$ cat src/rtl/display_tile_mapper_if.sv
// Handshake and data bundle between a display position source and the tile mapper.
// The slave modport is the mapper's view; the master modport is the source/sink side.
interface display_tile_mapper_if #(
  parameter int X_W        = 11,
  parameter int Y_W        = 10,
  parameter int IDX_X_W    = 7,
  parameter int IDX_Y_W    = 6,
  parameter int TILE_SHIFT = 4
);
  logic [X_W-1:0]        display_pos_x;
  logic [Y_W-1:0]        display_pos_y;
  logic                  in_valid;
  logic                  in_ready;
  logic [IDX_X_W-1:0]    matrix_idx_x;
  logic [IDX_Y_W-1:0]    matrix_idx_y;
  logic [TILE_SHIFT-1:0] sub_x;
  logic [TILE_SHIFT-1:0] sub_y;
  logic                  in_map;
  logic                  tile_change;
  logic                  out_valid;
  logic                  out_ready;

  modport master (
    output display_pos_x, display_pos_y, in_valid, out_ready,
    input  in_ready, matrix_idx_x, matrix_idx_y, sub_x, sub_y,
           in_map, tile_change, out_valid
  );

  modport slave (
    input  display_pos_x, display_pos_y, in_valid, out_ready,
    output in_ready, matrix_idx_x, matrix_idx_y, sub_x, sub_y,
           in_map, tile_change, out_valid
  );
endinterface

$ cat src/rtl/display_tile_mapper.sv
// Maps a display position to a tile index of a MAP_W x MAP_H tile map.
// Stage 1 removes the visible-area origin and centring offset; stage 2 clamps
// to the map, splits into tile index / in-tile offset and flags tile changes
// relative to the last beat the consumer actually took.
module display_tile_mapper #(
  parameter int H_VISIBLE_START = 336,
  parameter int V_VISIBLE_START = 27,
  parameter int CENTER_OFFSET   = 7,
  parameter int TILE_SHIFT      = 4,
  parameter int MAP_W           = 80,
  parameter int MAP_H           = 50,
  parameter int X_W             = 11,
  parameter int Y_W             = 10,
  parameter int IDX_X_W         = 7,
  parameter int IDX_Y_W         = 6
) (
  input logic                  clk,
  input logic                  rst_n,
  display_tile_mapper_if.slave bus
);

  // Relative positions carry two extra bits so negative results never wrap.
  localparam logic signed [X_W+1:0] X_OFF = (X_W+2)'(H_VISIBLE_START + CENTER_OFFSET);
  localparam logic signed [Y_W+1:0] Y_OFF = (Y_W+2)'(V_VISIBLE_START + CENTER_OFFSET);
  localparam logic signed [X_W+1:0] X_LIM = (X_W+2)'(MAP_W << TILE_SHIFT);
  localparam logic signed [Y_W+1:0] Y_LIM = (Y_W+2)'(MAP_H << TILE_SHIFT);
  localparam logic [IDX_X_W-1:0]    X_IDX_MAX = IDX_X_W'(MAP_W - 1);
  localparam logic [IDX_Y_W-1:0]    Y_IDX_MAX = IDX_Y_W'(MAP_H - 1);

  // Stage 1 state
  logic                    s1_valid;
  logic signed [X_W+1:0]   rel_x;
  logic signed [Y_W+1:0]   rel_y;

  // Stage 2 state (drives the outputs directly)
  logic                    s2_valid;
  logic [IDX_X_W-1:0]      idx_x_q;
  logic [IDX_Y_W-1:0]      idx_y_q;
  logic [TILE_SHIFT-1:0]   sub_x_q;
  logic [TILE_SHIFT-1:0]   sub_y_q;
  logic                    in_map_q;
  logic                    tile_change_q;

  // Reference tile of the last transferred beat
  logic [IDX_X_W-1:0]      ref_x;
  logic [IDX_Y_W-1:0]      ref_y;
  logic                    first_beat;

  // Stage 2 next values
  logic                    x_neg, x_over, y_neg, y_over;
  logic [IDX_X_W-1:0]      nx_idx_x;
  logic [IDX_Y_W-1:0]      nx_idx_y;
  logic [TILE_SHIFT-1:0]   nx_sub_x;
  logic [TILE_SHIFT-1:0]   nx_sub_y;
  logic                    nx_in_map;
  logic                    nx_tile_change;

  logic xfer;
  logic s2_load;

  assign xfer         = s2_valid && bus.out_ready;
  assign s2_load      = !s2_valid || bus.out_ready;
  // Stage 1 can only be blocked when both stages hold data and the sink stalls.
  assign bus.in_ready = !(s1_valid && s2_valid && !bus.out_ready);

  assign bus.out_valid    = s2_valid;
  assign bus.matrix_idx_x = idx_x_q;
  assign bus.matrix_idx_y = idx_y_q;
  assign bus.sub_x        = sub_x_q;
  assign bus.sub_y        = sub_y_q;
  assign bus.in_map       = in_map_q;
  assign bus.tile_change  = tile_change_q;

  // Stage 1: capture the offset-corrected position on acceptance.
  always_ff @(posedge clk) begin
    // NOTE: state registers use non-blocking assignments so every flop samples pre-edge values.
    if (!rst_n) begin
      s1_valid <= 1'b0;
      rel_x    <= '0;
      rel_y    <= '0;
    end else if (bus.in_ready) begin
      s1_valid <= bus.in_valid;
      if (bus.in_valid) begin
        rel_x <= $signed({2'b00, bus.display_pos_x}) - X_OFF;
        rel_y <= $signed({2'b00, bus.display_pos_y}) - Y_OFF;
      end
    end
  end

  // Stage 2 combinational: clamp, split, and compare against the reference tile.
  always_comb begin
    // NOTE: every output of this block is given a default first so no latch can be inferred.
    x_neg          = rel_x[X_W+1];
    y_neg          = rel_y[Y_W+1];
    x_over         = !x_neg && (rel_x >= X_LIM);
    y_over         = !y_neg && (rel_y >= Y_LIM);
    nx_idx_x       = rel_x[TILE_SHIFT +: IDX_X_W];
    nx_idx_y       = rel_y[TILE_SHIFT +: IDX_Y_W];
    nx_in_map      = !x_neg && !x_over && !y_neg && !y_over;
    nx_sub_x       = '0;
    nx_sub_y       = '0;
    nx_tile_change = 1'b0;

    if (x_neg)       nx_idx_x = '0;
    else if (x_over) nx_idx_x = X_IDX_MAX;
    if (y_neg)       nx_idx_y = '0;
    else if (y_over) nx_idx_y = Y_IDX_MAX;

    if (nx_in_map) begin
      nx_sub_x = rel_x[TILE_SHIFT-1:0];
      nx_sub_y = rel_y[TILE_SHIFT-1:0];
    end

    // The beat leaving this cycle becomes the reference for the one entering.
    if (xfer) nx_tile_change = (nx_idx_x != idx_x_q) || (nx_idx_y != idx_y_q);
    else      nx_tile_change = first_beat || (nx_idx_x != ref_x) || (nx_idx_y != ref_y);
  end

  // Stage 2 registers plus the tile-change reference, updated only on transfer.
  always_ff @(posedge clk) begin
    if (!rst_n) begin
      s2_valid      <= 1'b0;
      idx_x_q       <= '0;
      idx_y_q       <= '0;
      sub_x_q       <= '0;
      sub_y_q       <= '0;
      in_map_q      <= 1'b0;
      tile_change_q <= 1'b0;
      ref_x         <= '0;
      ref_y         <= '0;
      first_beat    <= 1'b1;
    end else begin
      if (xfer) begin
        ref_x      <= idx_x_q;
        ref_y      <= idx_y_q;
        first_beat <= 1'b0;
      end
      if (s2_load) begin
        s2_valid <= s1_valid;
        if (s1_valid) begin
          idx_x_q       <= nx_idx_x;
          idx_y_q       <= nx_idx_y;
          sub_x_q       <= nx_sub_x;
          sub_y_q       <= nx_sub_y;
          in_map_q      <= nx_in_map;
          tile_change_q <= nx_tile_change;
        end
      end
    end
  end

endmodule

$ cat src/flat_wrapper.sv
// flat-port wrapper written by rule: the top's interface ports become plain ports
module display_tile_mapper_flat 
#(
  parameter int H_VISIBLE_START = 336,
  parameter int V_VISIBLE_START = 27,
  parameter int CENTER_OFFSET   = 7,
  parameter int TILE_SHIFT      = 4,
  parameter int MAP_W           = 80,
  parameter int MAP_H           = 50,
  parameter int X_W             = 11,
  parameter int Y_W             = 10,
  parameter int IDX_X_W         = 7,
  parameter int IDX_Y_W         = 6
)
  (clk, rst_n, bus_display_pos_x, bus_display_pos_y, bus_in_valid, bus_out_ready, bus_in_ready, bus_matrix_idx_x, bus_matrix_idx_y, bus_sub_x, bus_sub_y, bus_in_map, bus_tile_change, bus_out_valid);
  display_tile_mapper_if #(.X_W(X_W), .Y_W(Y_W), .IDX_X_W(IDX_X_W), .IDX_Y_W(IDX_Y_W), .TILE_SHIFT(TILE_SHIFT)) bus_i ();
  input logic clk;
  input logic rst_n;
  input wire logic [$bits(bus_i.display_pos_x)-1:0] bus_display_pos_x;
  input wire logic [$bits(bus_i.display_pos_y)-1:0] bus_display_pos_y;
  input wire logic [$bits(bus_i.in_valid)-1:0] bus_in_valid;
  input wire logic [$bits(bus_i.out_ready)-1:0] bus_out_ready;
  output wire logic [$bits(bus_i.in_ready)-1:0] bus_in_ready;
  output wire logic [$bits(bus_i.matrix_idx_x)-1:0] bus_matrix_idx_x;
  output wire logic [$bits(bus_i.matrix_idx_y)-1:0] bus_matrix_idx_y;
  output wire logic [$bits(bus_i.sub_x)-1:0] bus_sub_x;
  output wire logic [$bits(bus_i.sub_y)-1:0] bus_sub_y;
  output wire logic [$bits(bus_i.in_map)-1:0] bus_in_map;
  output wire logic [$bits(bus_i.tile_change)-1:0] bus_tile_change;
  output wire logic [$bits(bus_i.out_valid)-1:0] bus_out_valid;
  assign bus_i.display_pos_x = bus_display_pos_x;
  assign bus_i.display_pos_y = bus_display_pos_y;
  assign bus_i.in_valid = bus_in_valid;
  assign bus_i.out_ready = bus_out_ready;
  assign bus_in_ready = bus_i.in_ready;
  assign bus_matrix_idx_x = bus_i.matrix_idx_x;
  assign bus_matrix_idx_y = bus_i.matrix_idx_y;
  assign bus_sub_x = bus_i.sub_x;
  assign bus_sub_y = bus_i.sub_y;
  assign bus_in_map = bus_i.in_map;
  assign bus_tile_change = bus_i.tile_change;
  assign bus_out_valid = bus_i.out_valid;
  display_tile_mapper #(.H_VISIBLE_START(H_VISIBLE_START), .V_VISIBLE_START(V_VISIBLE_START), .CENTER_OFFSET(CENTER_OFFSET), .TILE_SHIFT(TILE_SHIFT), .MAP_W(MAP_W), .MAP_H(MAP_H), .X_W(X_W), .Y_W(Y_W), .IDX_X_W(IDX_X_W), .IDX_Y_W(IDX_Y_W)) u_core (.clk(clk), .rst_n(rst_n), .bus(bus_i));
endmodule
$ cat config.mk
export PLATFORM = asap7
export DESIGN_NAME = display_tile_mapper_flat
export DESIGN_NICKNAME = d
export VERILOG_FILES = /design/src/rtl/display_tile_mapper_if.sv /design/src/rtl/display_tile_mapper.sv /design/src/flat_wrapper.sv
export SDC_FILE = /design/constraint.sdc
export NUM_CORES = 1
export LEC_CHECK = 0
export BUFFER_PORTS_ARGS = -buffer_cell BUFx2_ASAP7_75t_R
export CAP_MARGIN = 10
export CORE_UTILIZATION = 45
export CORNER = TC
export CTS_BUF_LIST = BUFx8_ASAP7_75t_R
export DETAILED_ROUTE_END_ITERATION = 7
export MAX_ROUTING_LAYER = M5
export PLACE_DENSITY = 0.66
export RECOVER_POWER = 50
export SYNTH_ARGS = -nofsm -noshare
export SYNTH_HDL_FRONTEND = slang
export SYNTH_SLANG_ARGS = --single-unit
$ cat constraint.sdc
# times in ps, capacitances in fF
create_clock -name clk -period 307 [get_ports clk]
set_clock_uncertainty 5 [all_clocks]
set_input_delay 46.05 -clock clk [delete_from_list [all_inputs] [get_ports clk]]
set_output_delay 46.05 -clock clk [all_outputs]
set_load 3 [all_outputs]
$ cat asap7_excerpts/config.mk
# Some lines of asap7/config.mk
# A value set with ?= is a default, which the design's own settings replace.
export DONT_USE_CELLS          = *x1p*_ASAP7* *xp*_ASAP7*
export DONT_USE_CELLS          += SDF* ICG*
export IO_PLACER_H             ?= M4
export IO_PLACER_V             ?= M5
export MIN_ROUTING_LAYER       ?= M2
export MIN_CLK_ROUTING_LAYER   ?= M4
export MAX_ROUTING_LAYER       ?= M7
$ cat asap7_excerpts/tech.lef
# Some lines of asap7/lef/asap7_tech_1x_201209.lef
LAYER M1
  TYPE ROUTING ;
  DIRECTION VERTICAL ;
  PITCH 0.036 ;
  WIDTH 0.018 ;
END M1
LAYER M2
  TYPE ROUTING ;
  DIRECTION HORIZONTAL ;
  WIDTH 0.018 ;
  PITCH 0.045 0.036 ;
END M2
LAYER M3
  TYPE ROUTING ;
  DIRECTION VERTICAL ;
  PITCH 0.036 ;
  WIDTH 0.018 ;
END M3
LAYER M4
  TYPE ROUTING ;
  DIRECTION HORIZONTAL ;
  PITCH 0.048 ;
  WIDTH 0.024 ;
END M4
LAYER M5
  TYPE ROUTING ;
  DIRECTION VERTICAL ;
  PITCH 0.048 ;
  WIDTH 0.024 ;
END M5
LAYER M6
  TYPE ROUTING ;
  DIRECTION HORIZONTAL ;
  PITCH 0.064 ;
  WIDTH 0.032 ;
END M6
LAYER M7
  TYPE ROUTING ;
  DIRECTION VERTICAL ;
  PITCH 0.064 ;
  WIDTH 0.032 ;
  TYPE ROUTING ;
  DIRECTION VERTICAL ;
END M7
# Some lines of asap7/lef/asap7sc7p5t_28_R_1x_220121a.lef
SITE asap7sc7p5t
  CLASS CORE ;
  SIZE 0.054 BY 0.270 ;
END asap7sc7p5t
$ cat asap7_excerpts/setRC.tcl
# Some lines of asap7/setRC.tcl
# kohm/um and fF/um, for estimates until the routed wires are extracted.
set_layer_rc -layer M2 -resistance 4.62311E-02 -capacitance 1.84542E-01
set_layer_rc -layer M3 -resistance 3.63251E-02 -capacitance 1.53955E-01
set_layer_rc -layer M4 -resistance 2.03083E-02 -capacitance 1.89434E-01
set_layer_rc -layer M5 -resistance 1.93005E-02 -capacitance 1.71593E-01
set_layer_rc -layer M6 -resistance 1.18619E-02 -capacitance 1.76146E-01
set_layer_rc -layer M7 -resistance 1.25311E-02 -capacitance 1.47030E-01
set_wire_rc -signal -resistance 3.23151E-02 -capacitance 1.73323E-01
set_wire_rc -clock -resistance 5.13971E-02 -capacitance 1.44549E-01
$ cat asap7_excerpts/cells.lib
/* Excerpt of the cell library that the flow read, with its values unchanged. Cells: for some kinds
   of gate, the type with the most total area after synthesis of run 1. It also covers part of the
   worst setup path after layout of run 1. Delay tables are given for some arcs of that path, cut to
   the rows and columns near its slews and loads. Of an arc's conditions, only those that set its
   delay on the path are kept. Further tables are examples, with their first few index points only.
   Units and nominal conditions, the same in each file, are given once. Everything else is left out.
   */
/* asap7/lib/NLDM/asap7sc7p5t_AO_RVT_TT_nldm_211120.lib.gz */
library (asap7sc7p5t_AO_RVT_TT_nldm_211120) {
  delay_model : table_lookup;
  capacitive_load_unit (1,ff);
  leakage_power_unit : "1pW";
  time_unit : "1ps";
  voltage_unit : "1V";
  nom_temperature : 25;
  nom_voltage : 0.7;
  operating_conditions (PVT_0P7V_25C) {
    process : 1;
    temperature : 25;
    voltage : 0.7;
  }
  lu_table_template (delay_template_7x7_x1) {
    variable_1 : input_net_transition;
    variable_2 : total_output_net_capacitance;
  }
  cell (AO32x1_ASAP7_75t_R) {
    area : 0.11664;
    pin (Y) {
      direction : output;
      function : "(A1 * A2 * A3) + (B1 * B2)";
      timing () {
        related_pin : "A2";
        timing_sense : positive_unate;
        timing_type : combinational;
        when : "(A1 * A3 * B1 * !B2)";
        cell_fall (delay_template_7x7_x1) {
          index_1 ("10, 20");
          index_2 ("0.72, 1.44");
          values ( \
            "29.265, 32.6726", \
            "31.847, 35.2684" \
          );
        }
      }
    }
    pin (A1) {
      direction : input;
      capacitance : 0.502399;
      rise_capacitance : 0.498511;
      fall_capacitance : 0.502399;
    }
    pin (A2) {
      direction : input;
      capacitance : 0.416872;
      rise_capacitance : 0.416872;
      fall_capacitance : 0.413182;
    }
    pin (A3) {
      direction : input;
      capacitance : 0.465327;
      rise_capacitance : 0.465327;
      fall_capacitance : 0.461051;
    }
    pin (B1) {
      direction : input;
      capacitance : 0.443051;
      rise_capacitance : 0.443051;
      fall_capacitance : 0.443037;
    }
    pin (B2) {
      direction : input;
      capacitance : 0.401133;
      rise_capacitance : 0.401133;
      fall_capacitance : 0.395474;
    }
  }
}
/* asap7/lib/NLDM/asap7sc7p5t_INVBUF_RVT_TT_nldm_220122.lib.gz */
library (asap7sc7p5t_INVBUF_RVT_TT_nldm_211120) {
  lu_table_template (delay_template_7x7_x1) {
    variable_1 : input_net_transition;
    variable_2 : total_output_net_capacitance;
  }
  cell (INVx2_ASAP7_75t_R) {
    area : 0.05832;
    pin (Y) {
      direction : output;
      function : "!A";
      timing () {
        related_pin : "A";
        timing_sense : negative_unate;
        timing_type : combinational;
        cell_fall (delay_template_7x7_x1) {
          index_1 ("40, 80");
          index_2 ("1.44, 2.88");
          values ( \
            "12.5998, 17.2747", \
            "16.4394, 22.9061" \
          );
        }
      }
    }
    pin (A) {
      direction : input;
      capacitance : 1.19281;
      rise_capacitance : 1.19281;
      fall_capacitance : 1.19161;
    }
  }
}
/* asap7/lib/NLDM/asap7sc7p5t_OA_RVT_TT_nldm_211120.lib.gz */
library (asap7sc7p5t_OA_RVT_TT_nldm_211120) {
  lu_table_template (delay_template_7x7_x1) {
    variable_1 : input_net_transition;
    variable_2 : total_output_net_capacitance;
  }
  power_lut_template (power_template_7x7_x1) {
    variable_1 : input_transition_time;
    variable_2 : total_output_net_capacitance;
  }
  cell (OA211x2_ASAP7_75t_R) {
    area : 0.11664;
    leakage_power () {
      value : 158.446;
    }
    pin (Y) {
      direction : output;
      function : "(A1 * B * C) + (A2 * B * C)";
      internal_power () {
        related_pin : "C";
        when : "(!A1 * A2 * B)";
        rise_power (power_template_7x7_x1) {
          index_1 ("5, 10");
          index_2 ("1.44, 2.88");
          values ( \
            "0.182451, 0.188444", \
            "0.18054, 0.186668" \
          );
        }
      }
    }
    pin (A1) {
      direction : input;
      capacitance : 0.488092;
      rise_capacitance : 0.483123;
      fall_capacitance : 0.488092;
    }
    pin (A2) {
      direction : input;
      capacitance : 0.516908;
      rise_capacitance : 0.516651;
      fall_capacitance : 0.516908;
    }
    pin (B) {
      direction : input;
      capacitance : 0.393812;
      rise_capacitance : 0.393812;
      fall_capacitance : 0.387549;
    }
    pin (C) {
      direction : input;
      capacitance : 0.404454;
      rise_capacitance : 0.404454;
      fall_capacitance : 0.395856;
    }
  }
  cell (OA21x2_ASAP7_75t_R) {
    area : 0.10206;
    pin (Y) {
      direction : output;
      function : "(A1 * B) + (A2 * B)";
      timing () {
        related_pin : "A1";
        timing_sense : positive_unate;
        timing_type : combinational;
        cell_fall (delay_template_7x7_x1) {
          index_1 ("20, 40, 80");
          index_2 ("1.44, 2.88, 5.76");
          values ( \
            "27.6404, 31.1131, 36.8611", \
            "32.2388, 35.7356, 41.5246", \
            "39.1001, 42.8197, 48.804" \
          );
        }
      }
    }
    pin (A1) {
      direction : input;
      capacitance : 0.554684;
      rise_capacitance : 0.547145;
      fall_capacitance : 0.554684;
    }
    pin (A2) {
      direction : input;
      capacitance : 0.584891;
      rise_capacitance : 0.583924;
      fall_capacitance : 0.584891;
    }
    pin (B) {
      direction : input;
      capacitance : 0.572654;
      rise_capacitance : 0.572654;
      fall_capacitance : 0.565111;
    }
  }
}
/* asap7/lib/NLDM/asap7sc7p5t_SEQ_RVT_TT_nldm_220123.lib */
library (asap7sc7p5t_SEQ_RVT_TT_nldm_220123) {
  lu_table_template (delay_template_7x7) {
    variable_1 : input_net_transition;
    variable_2 : total_output_net_capacitance;
  }
  power_lut_template (passive_power_template_7x1) {
    variable_1 : input_transition_time;
  }
  cell (DFFHQNx1_ASAP7_75t_R) {
    area : 0.2916;
    leakage_power () {
      value : 229.737;
    }
    pin (QN) {
      direction : output;
      function : "IQN";
      timing () {
        related_pin : "CLK";
        timing_sense : non_unate;
        timing_type : rising_edge;
        cell_rise (delay_template_7x7) {
          index_1 ("10, 20");
          index_2 ("2.88, 5.76");
          values ( \
            "61.4278, 74.7336", \
            "64.6866, 77.9935" \
          );
        }
      }
    }
    pin (CLK) {
      direction : input;
      capacitance : 0.474736;
      rise_capacitance : 0.474467;
      fall_capacitance : 0.474736;
      internal_power () {
        when : "(!D * !QN)";
        fall_power (passive_power_template_7x1) {
          index_1 ("5, 10, 20");
          values ( \
            "0.573837, 0.570405, 0.564506" \
          );
        }
      }
    }
    pin (D) {
      direction : input;
      capacitance : 0.558822;
      rise_capacitance : 0.558822;
      fall_capacitance : 0.555706;
    }
    ff (IQN,IQNN) {
      clocked_on : "CLK";
      next_state : "!D";
    }
  }
}
/* asap7/lib/NLDM/asap7sc7p5t_SIMPLE_RVT_TT_nldm_211120.lib.gz */
library (asap7sc7p5t_SIMPLE_RVT_TT_nldm_211120) {
  lu_table_template (delay_template_7x7_x1) {
    variable_1 : input_net_transition;
    variable_2 : total_output_net_capacitance;
  }
  cell (AND2x2_ASAP7_75t_R) {
    area : 0.08748;
    leakage_power () {
      value : 149.786;
    }
    pin (Y) {
      direction : output;
      function : "(A * B)";
    }
    pin (A) {
      direction : input;
      capacitance : 0.483326;
      rise_capacitance : 0.483326;
      fall_capacitance : 0.470103;
    }
    pin (B) {
      direction : input;
      capacitance : 0.526322;
      rise_capacitance : 0.526025;
      fall_capacitance : 0.526322;
    }
  }
  cell (OR3x1_ASAP7_75t_R) {
    area : 0.08748;
    leakage_power () {
      value : 98.7865;
    }
    pin (Y) {
      direction : output;
      function : "(A) + (B) + (C)";
    }
    pin (A) {
      direction : input;
      capacitance : 0.591509;
      rise_capacitance : 0.591509;
      fall_capacitance : 0.589412;
    }
    pin (B) {
      direction : input;
      capacitance : 0.553062;
      rise_capacitance : 0.541743;
      fall_capacitance : 0.553062;
    }
    pin (C) {
      direction : input;
      capacitance : 0.553348;
      rise_capacitance : 0.540973;
      fall_capacitance : 0.553348;
    }
  }
  cell (OR5x1_ASAP7_75t_R) {
    area : 0.11664;
    pin (Y) {
      direction : output;
      function : "(A) + (B) + (C) + (D) + (E)";
      timing () {
        related_pin : "E";
        timing_sense : positive_unate;
        timing_type : combinational;
        cell_fall (delay_template_7x7_x1) {
          index_1 ("10, 20, 40");
          index_2 ("0.72, 1.44, 2.88");
          values ( \
            "46.5301, 51.051, 58.3369", \
            "48.4148, 52.9409, 60.2208", \
            "51.6454, 56.1852, 63.4548" \
          );
        }
      }
    }
    pin (A) {
      direction : input;
      capacitance : 0.516661;
      rise_capacitance : 0.516661;
      fall_capacitance : 0.515297;
    }
    pin (B) {
      direction : input;
      capacitance : 0.469667;
      rise_capacitance : 0.458156;
      fall_capacitance : 0.469667;
    }
    pin (C) {
      direction : input;
      capacitance : 0.468006;
      rise_capacitance : 0.456165;
      fall_capacitance : 0.468006;
    }
    pin (D) {
      direction : input;
      capacitance : 0.468636;
      rise_capacitance : 0.457041;
      fall_capacitance : 0.468636;
    }
    pin (E) {
      direction : input;
      capacitance : 0.505944;
      rise_capacitance : 0.493509;
      fall_capacitance : 0.505944;
    }
  }
  cell (XNOR2x2_ASAP7_75t_R) {
    area : 0.16038;
    leakage_power () {
      value : 236.537;
    }
    pin (Y) {
      direction : output;
      function : "(A * B) + (!A * !B)";
    }
    pin (A) {
      direction : input;
      capacitance : 0.972655;
      rise_capacitance : 0.968393;
      fall_capacitance : 0.972655;
    }
    pin (B) {
      direction : input;
      capacitance : 0.940348;
      rise_capacitance : 0.940348;
      fall_capacitance : 0.83577;
    }
  }
}
---- Cells and area after synthesis of run 1, for the excerpt's cell types ----
cells by type
  library cell                   count  area (um^2)
  DFFHQNx1                       62     18.079
  OA211x2                        47     5.482
  XNOR2x2                        20     3.208
  AND2x2                         34     2.974
  OR3x1                          31     2.712
  OA21x2                         12     1.225
  OR5x1                          5      0.583
  AO32x1                         2      0.233
  INVx2                          2      0.117
  types not in the excerpt (20)  182    15.411
  total                          397    50.024

---- Worst setup path after layout of run 1, arc by arc ----
Extracted parasitics: loads include the wires, and delays are computed at the effective capacitance, not at the whole load.
launch
  path type ............................... register to register
  launch clock arrival .................... 53.2 ps
arc by arc
  library cell  timing arc  edge in and out  input wire delay (ps)  input transition (ps)  output load (fF)  arc delay (ps)  output arrival (ps)
  DFFHQNx1      CLK to QN   rise to rise     0.0                    15.4                   4.77              71.7            124.9
  INVx2         A to Y      rise to fall     0.4                    54.8                   2.69              18.6            143.9
  OA211x2       B to Y      fall to fall     0.1                    21.3                   6.36              51.9            195.8
  OA21x2        A1 to Y     fall to fall     0.8                    32.8                   0.70              28.8            225.3
  OR4x1         D to Y      fall to fall     0.1                    9.1                    0.94              38.7            264.1
  OR5x1         E to Y      fall to fall     0.1                    15.5                   0.49              46.1            310.4
  AO32x1        A2 to Y     fall to fall     0.0                    14.1                   0.70              30.2            340.6
end of the path
  arrival ................................. 340.7 ps
  required time ........................... 349.5 ps
  path slack .............................. 8.9 ps

==> results.py, run 1 <==
metrics = {
    "critical_path": {
        "required_ps": 350,
        "crit_buf_inv": 1,
        "path_max_fanout": 9,
        "slowest_stage": "DFFHQNx1",
        "cp-end-kind": "flop",
        "critical_path.cell_chain": "INVx2, OA211x2, OA21x2, OR4x1, OR5x1, AO32x1",
        "arrival_ps": 341,
        "r2r_slack_ps": 9,
        "cp_slowest_stage_delay_ps": 72,
        "path_class": "flop to flop",
        "critPathTopFamily": "compound AO/OA/AOI/OAI gates",
        "critPathLaunchType": "flop",
    },
    "run": {
        "cap_violations": 0,
    },
    "routing": {
        "drc_errors": 0,
        "first_iter_violations": 74,
        "routed_wirelength_um": 990,
        "vias": 3612,
        "routedWlPerCell_um": 1.871,
        "postRouteAntennaNets": 0,
        "firstDrtPassIters": 4,
        "via_per_inst": 6.828,
    },
    "floorplan": {
        "die_h_um": 12.54,
        "rows": 38,
        "die_w_um": 12.54,
        "ioPinCount": 50,
        "core_area_um2": 107.5,
        "initial_core_util_pct": 46.54,
        "dieArea_um2": 157.3,
    },
    "clock_tree": {
        "ctsResizeCount": 0,
        "cts_root_buffer": "BUFx8",
        "cts_setup_buffers": 0,
        "cts_tree": "built",
        "cts_hold_buf": 0,
        "worst_setup_hold_path_clk_slew_ps": 15,
        "cts_buffers": 9,
        "clock_latency_ps": 53,
        "clock_sinks": 62,
        "clock_path_buffers": 2,
        "htreeDepth": 3,
    },
    "global_route": {
        "grt_pass1_vias": 3430,
        "grt_max_degree": 26,
        "grt_pass1_wl_mm": 1.635,
        "gr-total-overflow": 0,
        "grtUsageTotal_pct": 10.35,
    },
    "timing": {
        "hold_violations": 0,
        "finalSetupTns_ps": 0,
        "rsz0062_at_grt": "no",
        "fmax_ghz": 3.354,
        "setup_viol": 0,
        "fin_crit_ps": 298.1,
        "slew_violations": 0,
        "period_share_pct": 97.11,
        "slew_headroom_pct": 66.75,
        "tightest_slew_ps": 106.4,
    },
    "place": {
        "dp_hpwl_um": 741.1,
        "gp_congestion": 0.6125,
        "postPlaceCellArea_um2": 55.30,
        "dp_cells": 513,
        "port_buffers": 49,
    },
    "final_layout": {
        "fin_util_pct": 53.59,
        "multiInputGateArea_um2": 27.72,
        "diodes": 0,
        "nNetsFinal": 473,
        "regArea_um2": 18.08,
        "area_growth_pct": 15.16,
        "layout-drive-gt1-share_pct": 46.58,
        "postLayoutCellArea_um2": 57.61,
        "fillers": 580,
        "final_cell_count_no_fill": 529,
    },
    "synth": {
        "syn_area_per_cell_um2": 0.1260,
        "ys_types": 29,
        "synth_fp_nets": 422,
        "ys_ff_latch": 62,
        "yosysSeqAreaShare_pct": 36.14,
        "synthCells": 397,
        "yosys_warnings": 1,
        "synth_area_um2": 50.02,
    },
    "power_and_ir_drop": {
        "powerDensity_nw_per_um2": 10870,
        "finalPower_w": 0.0006263,
        "leakagePower_nw": 51.25,
        "ir_worst_vdd_mv": 5.256,
    },
    "hold_path": {
        "hp-class": "primary input to flop",
    },
    "run_status": {
        "outcome": "completed",
    },
}
==> stage by stage <==
step | worst slack (ps) | hold WS, ps
finish | 8.874 | 15.23
CTS | 11.25 | 14.44
floorplan | 15.30 | 45.79
global route | 2.548 | 13.37
global placement | 19.47 | 47.10
detailed placement | 15.16 | 47.69
==> sequential cells by signal, summed over array words and instances, names as in the netlist, 4 cells and up <==
| name | flops |
|---|---|
| u_core.bus.matrix_idx_y | 6 |
| u_core.bus.sub_x | 4 |
| u_core.rel_y | 11 |
| u_core.bus.sub_y | 4 |
| u_core.bus.matrix_idx_x | 7 |
| u_core.rel_x | 12 |
| u_core.ref_y | 6 |
| u_core.ref_x | 7 |
==> worst paths after layout <==
kind / from / to / depth (start not counted)
worst min register to register: u_core.first_beat / u_core.first_beat / 1
worst max register to register: u_core.rel_x[10] / u_core.bus.tile_change / 6
worst min-delay path: bus_display_pos_x[10] / u_core.rel_x[11] / 3
worst max-delay path: u_core.rel_x[10] / u_core.bus.tile_change / 6
==> logic make-up after synthesis <==
kind of cell | share of synthesized area, %
flops | 36.14
xor+xnor | 7.374
simple gates | 23.26
compound gates | 24.77
buf+inv | 8.452
==> layout make-up <==
class,count,area share [%]
clock inverters,5,0.6834
well taps,76,3.847
clock buffers,11,3.341
multi-input cells,256,48.11
inverters,57,4.379
flip-flops and latches,62,31.38
repair buffers,62,8.251
==> layer usage <==
metal  vias to the layer above  GRT usage (%)  wire length, µm
M1                        1474              -                -
M2                        1938          18.32              425
M3                         165          14.90              460
M4                          35          3.197               78
M5                           0          2.584               25
M6                           0              -                0
M7                           -              -                0
==> power breakdown <==
group | internal (W) | switching (W) | total, W | leakage (nW)
clock network | 0.000127 | 0.0000959 | 0.000223 | 3.06
registers | 0.000259 | 0.0000140 | 0.000273 | 13.9
logic | 0.0000693 | 0.0000607 | 0.000130 | 34.3
==> synth_stat cells <==
master	number	share of area [%]
OR5x1	5	1.2
INVx2	2	0.23
AND3x1	11	1.9
NOR2x1	11	1.9
OA21x2	12	2.4
BUFx2	19	2.8
AO221x1	1	0.29
OR3x1	31	5.4
AND5x1	4	0.93
BUFx6f	1	0.29
XNOR2x2	20	6.4
AO32x1	2	0.47
OA33x2	2	0.58
AOI21x1	5	1.2
AOI211x1	2	0.70
OA211x2	47	11
DFFHQNx1	62	36
OR2x2	11	1.9
XOR2x2	3	0.96
OR4x1	3	0.61
NAND2x1	14	2.4
OAI22x1	10	2.9
AO21x1	18	3.1
INVx1	55	4.8
BUFx3	2	0.35
AND2x2	34	5.9
OAI21x1	5	1.2
NAND3x1	3	0.96
AO31x2	2	0.93
==> worst reg2reg max path: cells and delay by family (launching register included) <==
| family | cells | stage delay [ps] |
|---|---|---|
| DFF | 1 | 72 |
| buffers and inverters | 1 | 19 |
| and+or+nand+nor | 2 | 85 |
| AOI/OAI and AO/OA | 3 | 112 |
==> cell usage in the layout (no fill, tap or decap), types with 10 or more instances in the layout <==
cell type and count:
OAI22x1 10, AND2x2 34, OA21x2 12, BUFx2 50
BUFx3 11, OA211x2 47, BUFx8 11, OR3x1 31
XNOR2x2 20, AO21x1 18, DFFHQNx1 62, NAND2x1 14
AND3x1 11, INVx1 55, NOR2x1 11, OR2x2 11
(Power assumes the default switching activity.)
==> inputs of run 2 (changes only) <==
--- a/config.mk
+++ b/config.mk
@@ -12,7 +12,7 @@
 export CTS_BUF_LIST = BUFx8_ASAP7_75t_R
 export DETAILED_ROUTE_END_ITERATION = 7
 export MAX_ROUTING_LAYER = M5
-export PLACE_DENSITY = 0.66
+export PLACE_DENSITY = 0.69
 export RECOVER_POWER = 50
 export SYNTH_ARGS = -nofsm -noshare
 export SYNTH_HDL_FRONTEND = slang
==> constraint.sdc (replaced) <==
# times in ps, capacitances in fF
create_clock -name clk -period 269 [get_ports clk]
set_clock_uncertainty 5 [all_clocks]
set_input_delay 40.35 -clock clk [delete_from_list [all_inputs] [get_ports clk]]
set_output_delay 40.35 -clock clk [all_outputs]
set_load 3 [all_outputs]
==> results.py, run 2 (same netlist as run 1, synthesis figures left out) <==
metrics = {
    "clock_tree": {
        "cts_hold_buf": 0,
        "clock_latency_ps": 54,
        "htreeDepth": 3,
        "cts_buffers": 9,
        "cts_root_buffer": "BUFx8",
        "clock_path_buffers": 2,
        "cts_tree": "built",
        "worst_setup_hold_path_clk_slew_ps": 15,
        "clock_sinks": 62,
    },
    "critical_path": {
        "cp_slowest_stage_delay_ps": 63,
        "r2r_slack_ps": -17,
        "slowest_stage": "DFFHQNx1",
        "path_max_fanout": 3,
        "cpMostUsedCell": "OR5x1",
        "required_ps": 312,
        "path_class": "flop to flop",
        "critical_path.cell_chain": "BUFx3, AND3x2, XNOR2x2, OR5x1, OR5x1, AO32x1",
        "critPathLaunchType": "flop",
        "critPathTopFamily": "simple AND/OR/NAND/NOR gates",
        "crit_start": "u_core.rel_x[11]",
        "arrival_ps": 330,
        "crit_buf_inv": 1,
        "r2r_start": "u_core.rel_x[11]",
        "cp-end-kind": "flop",
    },
    "hold_path": {
        "hp-class": "primary input to flop",
        "min-delay-start": "bus_display_pos_x[10]",
    },
    "routing": {
        "routed_wirelength_mm": 1.009,
        "firstDrtPassIters": 4,
        "routedWlPerCell_um": 1.789,
        "via_per_inst": 6.638,
        "wl_m3_um": 481,
        "postRouteAntennaNets": 0,
        "m2_length_um": 433,
        "wl_m4_um": 69,
        "first_iter_violations": 101,
        "drc_errors": 0,
        "vias": 3744,
    },
    "power_and_ir_drop": {
        "powerDensity_nw_per_um2": 11850,
        "finalPower_w": 0.0007204,
        "ir_worst_vdd_mv": 5.409,
        "leakagePower_nw": 56.68,
    },
    "place": {
        "gp_congestion": 0.5900,
        "dp_hpwl_um": 755.7,
        "dpl_worst_slack_ps": -14.68,
        "port_buffers": 49,
        "postPlaceCellArea_um2": 57.87,
    },
    "global_route": {
        "grt_pass1_vias": 3595,
        "grtUsageTotal_pct": 10.35,
        "gr-total-overflow": 0,
        "grt_pass1_wl_mm": 1.644,
        "grt_max_degree": 29,
    },
    "final_layout": {
        "layout-drive-gt1-share_pct": 50.61,
        "registers.top_by_ff_count": "u_core.rel_x",
        "largestRegisters": "u_core.rel_x x12, u_core.rel_y x11",
        "layout_common_cells": "DFFHQNx1, INVx1, BUFx2",
        "postLayoutCellArea_um2": 60.81,
        "fillers": 582,
        "area_growth_pct": 21.57,
        "largest_reg_flops": 12,
        "diodes": 0,
        "final_common_cell": "DFFHQNx1",
        "nNetsFinal": 508,
    },
    "floorplan": {
        "core_area_um2": 107.5,
        "ioPinCount": 50,
        "dieArea_um2": 157.3,
        "die_h_um": 12.54,
        "die_w_um": 12.54,
        "initial_core_util_pct": 46.54,
        "rows": 38,
    },
    "timing": {
        "slew_headroom_pct": 69.56,
        "hold_violations": 0,
        "fmax_ghz": 3.491,
        "period_share_pct": 106.5,
        "slew_violations": 0,
        "finalWorstSetupSlack_ps": -17.46,
        "fin_crit_ps": 286.5,
        "tightest_slew_ps": 97.41,
        "setup_viol": 2,
        "rsz0062_at_grt": "yes",
    },
    "run_status": {
        "failed_checks": "setup timing",
        "outcome": "finished, violations left",
    },
    "run": {
        "cap_violations": 0,
    },
}
run 2: layout make-up:
type                    instances  area, µm²  share of cell area (%)
multi-input cells             256      27.73                   45.60
clock inverters                 6     0.4520                  0.7432
clock buffers                  10      1.750                   2.877
inverters                      57      2.537                   4.172
well taps                      76      2.216                   3.644
repair buffers                 97      8.048                   13.23
flip-flops and latches         62      18.08                   29.73
run 2: worst min-delay path, cell delays in order:
cell and delay, ps:
BUFx2 16, OR3x1 16, AOI21x1 9
run 2: through the flow:
stage	std cells	hold WS (ps)	setup TNS, ps	utilization (%)
floorplan	397	45.76	-44.78	-
global placement	539	47.51	-10.56	53.84
detailed placement	539	48.07	-14.68	53.84
CTS	560	9.731	-12.96	56.31
global route	564	10.60	-58.77	56.58
finish	564	10.24	-17.96	56.58
run 2: final timing paths:
check	endpoint	cells past startpoint
worst max-delay path	u_core.bus.tile_change	6
worst max register to register	u_core.bus.tile_change	6
worst min register to register	u_core.first_beat	1
worst min-delay path	u_core.rel_x[11]	3
run 2: where the power goes:
group          leakage, nW  total, W  internal (W)  switching [W]
sequential            13.9  0.000310      0.000295      0.0000150
combinational         39.9  0.000165     0.0000917      0.0000732
clock                 2.87  0.000245      0.000134       0.000111
run 2: timing repair:
action                                  CTS  global route
pin swaps                                 5             7
endpoints found under the setup margin    1             9
resized for setup                         1             2
setup buffers                             5             4
gates cloned                              0             1
run 2: layer usage:
metal	track usage, %	part of all wire [%]
M7	-	0
M6	-	0
M5	2.481	2.5
M4	3.197	6.8
M3	14.94	48
M2	18.36	43
==> inputs of run 3 (changes only) <==
--- a/config.mk
+++ b/config.mk
@@ -10,9 +10,10 @@
 export CORE_UTILIZATION = 45
 export CORNER = TC
 export CTS_BUF_LIST = BUFx8_ASAP7_75t_R
+export CTS_CLUSTER_SIZE = 40
 export DETAILED_ROUTE_END_ITERATION = 7
 export MAX_ROUTING_LAYER = M5
-export PLACE_DENSITY = 0.69
+export PLACE_DENSITY = 0.66
 export RECOVER_POWER = 50
 export SYNTH_ARGS = -nofsm -noshare
 export SYNTH_HDL_FRONTEND = slang
==> constraint.sdc (replaced) <==
# times in ps, capacitances in fF
create_clock -name clk -period 310 [get_ports clk]
set_clock_uncertainty 5 [all_clocks]
set_input_delay 46.5 -clock clk [delete_from_list [all_inputs] [get_ports clk]]
set_output_delay 46.5 -clock clk [all_outputs]
set_load 3 [all_outputs]
==> results.py, run 3 (same netlist as run 1, synthesis figures left out) <==
metrics = {
    "routing": {
        "vias": 3628,
        "routedWlPerCell_um": 1.862,
        "firstDrtPassIters": 4,
        "via_per_inst": 6.858,
        "routed_wirelength_um": 985,
        "postRouteAntennaNets": 0,
        "drc_errors": 0,
        "first_iter_violations": 103,
    },
    "timing": {
        "fmax_ghz": 3.356,
        "rsz0062_at_grt": "no",
        "finalWorstSetupSlack_ps": 12.04,
        "slew_headroom_pct": 60.87,
        "setup_viol": 0,
        "period_share_pct": 96.12,
        "slew_violations": 0,
        "finalSetupTns_ps": 0,
        "hold_violations": 0,
        "tightest_slew_ps": 125.2,
        "fin_crit_ps": 298.0,
    },
    "floorplan": {
        "die_h_um": 12.54,
        "ioPinCount": 50,
        "dieArea_um2": 157.3,
        "core_area_um2": 107.5,
        "die_w_um": 12.54,
        "rows": 38,
        "initial_core_util_pct": 46.54,
    },
    "place": {
        "dpl_worst_slack_ps": 17.83,
        "port_buffers": 49,
        "gp_congestion": 0.5960,
        "postPlaceCellArea_um2": 55.30,
        "dp_hpwl_um": 733.2,
    },
    "critical_path": {
        "cpMostUsedCell": "OR5x1",
        "r2r_cells": 6,
        "path_max_fanout": 6,
        "r2r-end": "u_core.bus.tile_change",
        "r2r_slack_ps": 12,
        "required_ps": 352,
        "arrival_ps": 340,
        "crit_start": "u_core.rel_y[9]",
        "cp-end-kind": "flop",
        "cp_slowest_stage_delay_ps": 73,
        "critPathTopFamily": "simple AND/OR/NAND/NOR gates",
        "critical_path.cell_chain": "OAI21x1, NOR2x1, XNOR2x2, OR5x1, OR5x1, AO32x1",
        "r2r_start": "u_core.rel_y[9]",
        "endpoint": "u_core.bus.tile_change",
        "path_depth": 6,
        "critPathLaunchType": "flop",
        "slowest_stage": "DFFHQNx1",
        "crit_buf_inv": 0,
        "path_class": "flop to flop",
    },
    "hold_path": {
        "hp-class": "primary input to flop",
    },
    "final_layout": {
        "largestRegisters": "u_core.rel_x x12, u_core.rel_y x11",
        "fillers": 592,
        "diodes": 0,
        "layout-drive-gt1-share_pct": 46.36,
        "final_common_cell": "DFFHQNx1",
        "largest_reg_flops": 12,
        "postLayoutCellArea_um2": 57.49,
        "registers.top_by_ff_count": "u_core.rel_x",
        "layout_common_cells": "DFFHQNx1, INVx1, BUFx2",
        "nNetsFinal": 473,
        "area_growth_pct": 14.92,
    },
    "global_route": {
        "grt_pass1_vias": 3374,
        "grt_pass1_wl_mm": 1.625,
        "grtUsageTotal_pct": 10.29,
        "grt_max_degree": 40,
        "gr-total-overflow": 0,
    },
    "clock_tree": {
        "worst_setup_hold_path_clk_slew_ps": 15,
        "clock_sinks": 62,
        "cts_setup_buffers": 0,
        "ctsResizeCount": 0,
        "clock_latency_ps": 53,
        "cts_buffers": 9,
        "cts_tree": "built",
        "clock_path_buffers": 2,
        "cts_root_buffer": "BUFx8",
        "htreeDepth": 3,
        "cts_hold_buf": 0,
    },
    "run": {
        "cap_violations": 0,
    },
    "power_and_ir_drop": {
        "powerDensity_nw_per_um2": 10650,
        "ir_worst_vdd_mv": 5.099,
        "leakagePower_nw": 51.06,
    },
    "run_status": {
        "outcome": "completed",
    },
}
[run 3: cell types whose count changed in the layout (fill, tap and decap cells not counted), sizes merged]
cell / change
BUF: -35
[run 3: area by class of cell]
class                      count  area, µm²  share of cell area [%]
clock buffer                  10      1.750                   3.043
clock inverter                 6     0.4520                  0.7862
inverter                      57      2.522                   4.388
multi-input combinational    256      27.72                   48.21
sequential                    62      18.08                   31.45
tap                           76      2.216                   3.855
timing repair buffer          62      4.753                   8.268
[run 3: per-layer routing]
metal / share of wire, % / global-route usage, % / wire length, µm
M7: 0 / - / 0
M3: 46 / 14.66 / 456
M5: 2.2 / 2.098 / 22
M6: 0 / - / 0
M2: 43 / 18.30 / 424
M4: 8.1 / 3.742 / 80
[run 3: worst min path at each step]
stage                           from                 to  slack (ps)  cells past startpoint
2_1_floorplan      u_core.first_beat  u_core.first_beat          46                      1
3_3_place_gp       u_core.first_beat  u_core.first_beat          47                      1
3_5_place_dp       u_core.first_beat  u_core.first_beat          48                      1
4_1_cts        bus_display_pos_x[10]   u_core.rel_x[11]          16                      3
5_1_grt        bus_display_pos_x[10]   u_core.rel_x[11]          16                      3
6_report       bus_display_pos_x[10]   u_core.rel_x[11]          18                      3
[run 3: power by group]
part	switching, W	internal [W]
combinational	0.0000599	0.0000687
clock	0.0000965	0.000117
sequential	0.0000136	0.000256
total	0.000170	0.000442
[run 3: stage by stage]
step / total power [W] / hold slack (ps) / utilization [%] / instances
global placement: 0.0004055 / 47.38 / 51.45 / 513
detailed placement: 0.0004061 / 48.11 / 51.45 / 513
global route: 0.0006307 / 16.09 / 53.49 / 529
CTS: 0.0006151 / 16.42 / 53.50 / 529
floorplan: 0.0003794 / 45.79 / - / 397
finish: 0.0006120 / 17.69 / 53.49 / 529
[run 3: worst min-delay path: stages]
cell and delay, ps:
BUFx2 16, OR3x1 17, AOI21x1 9
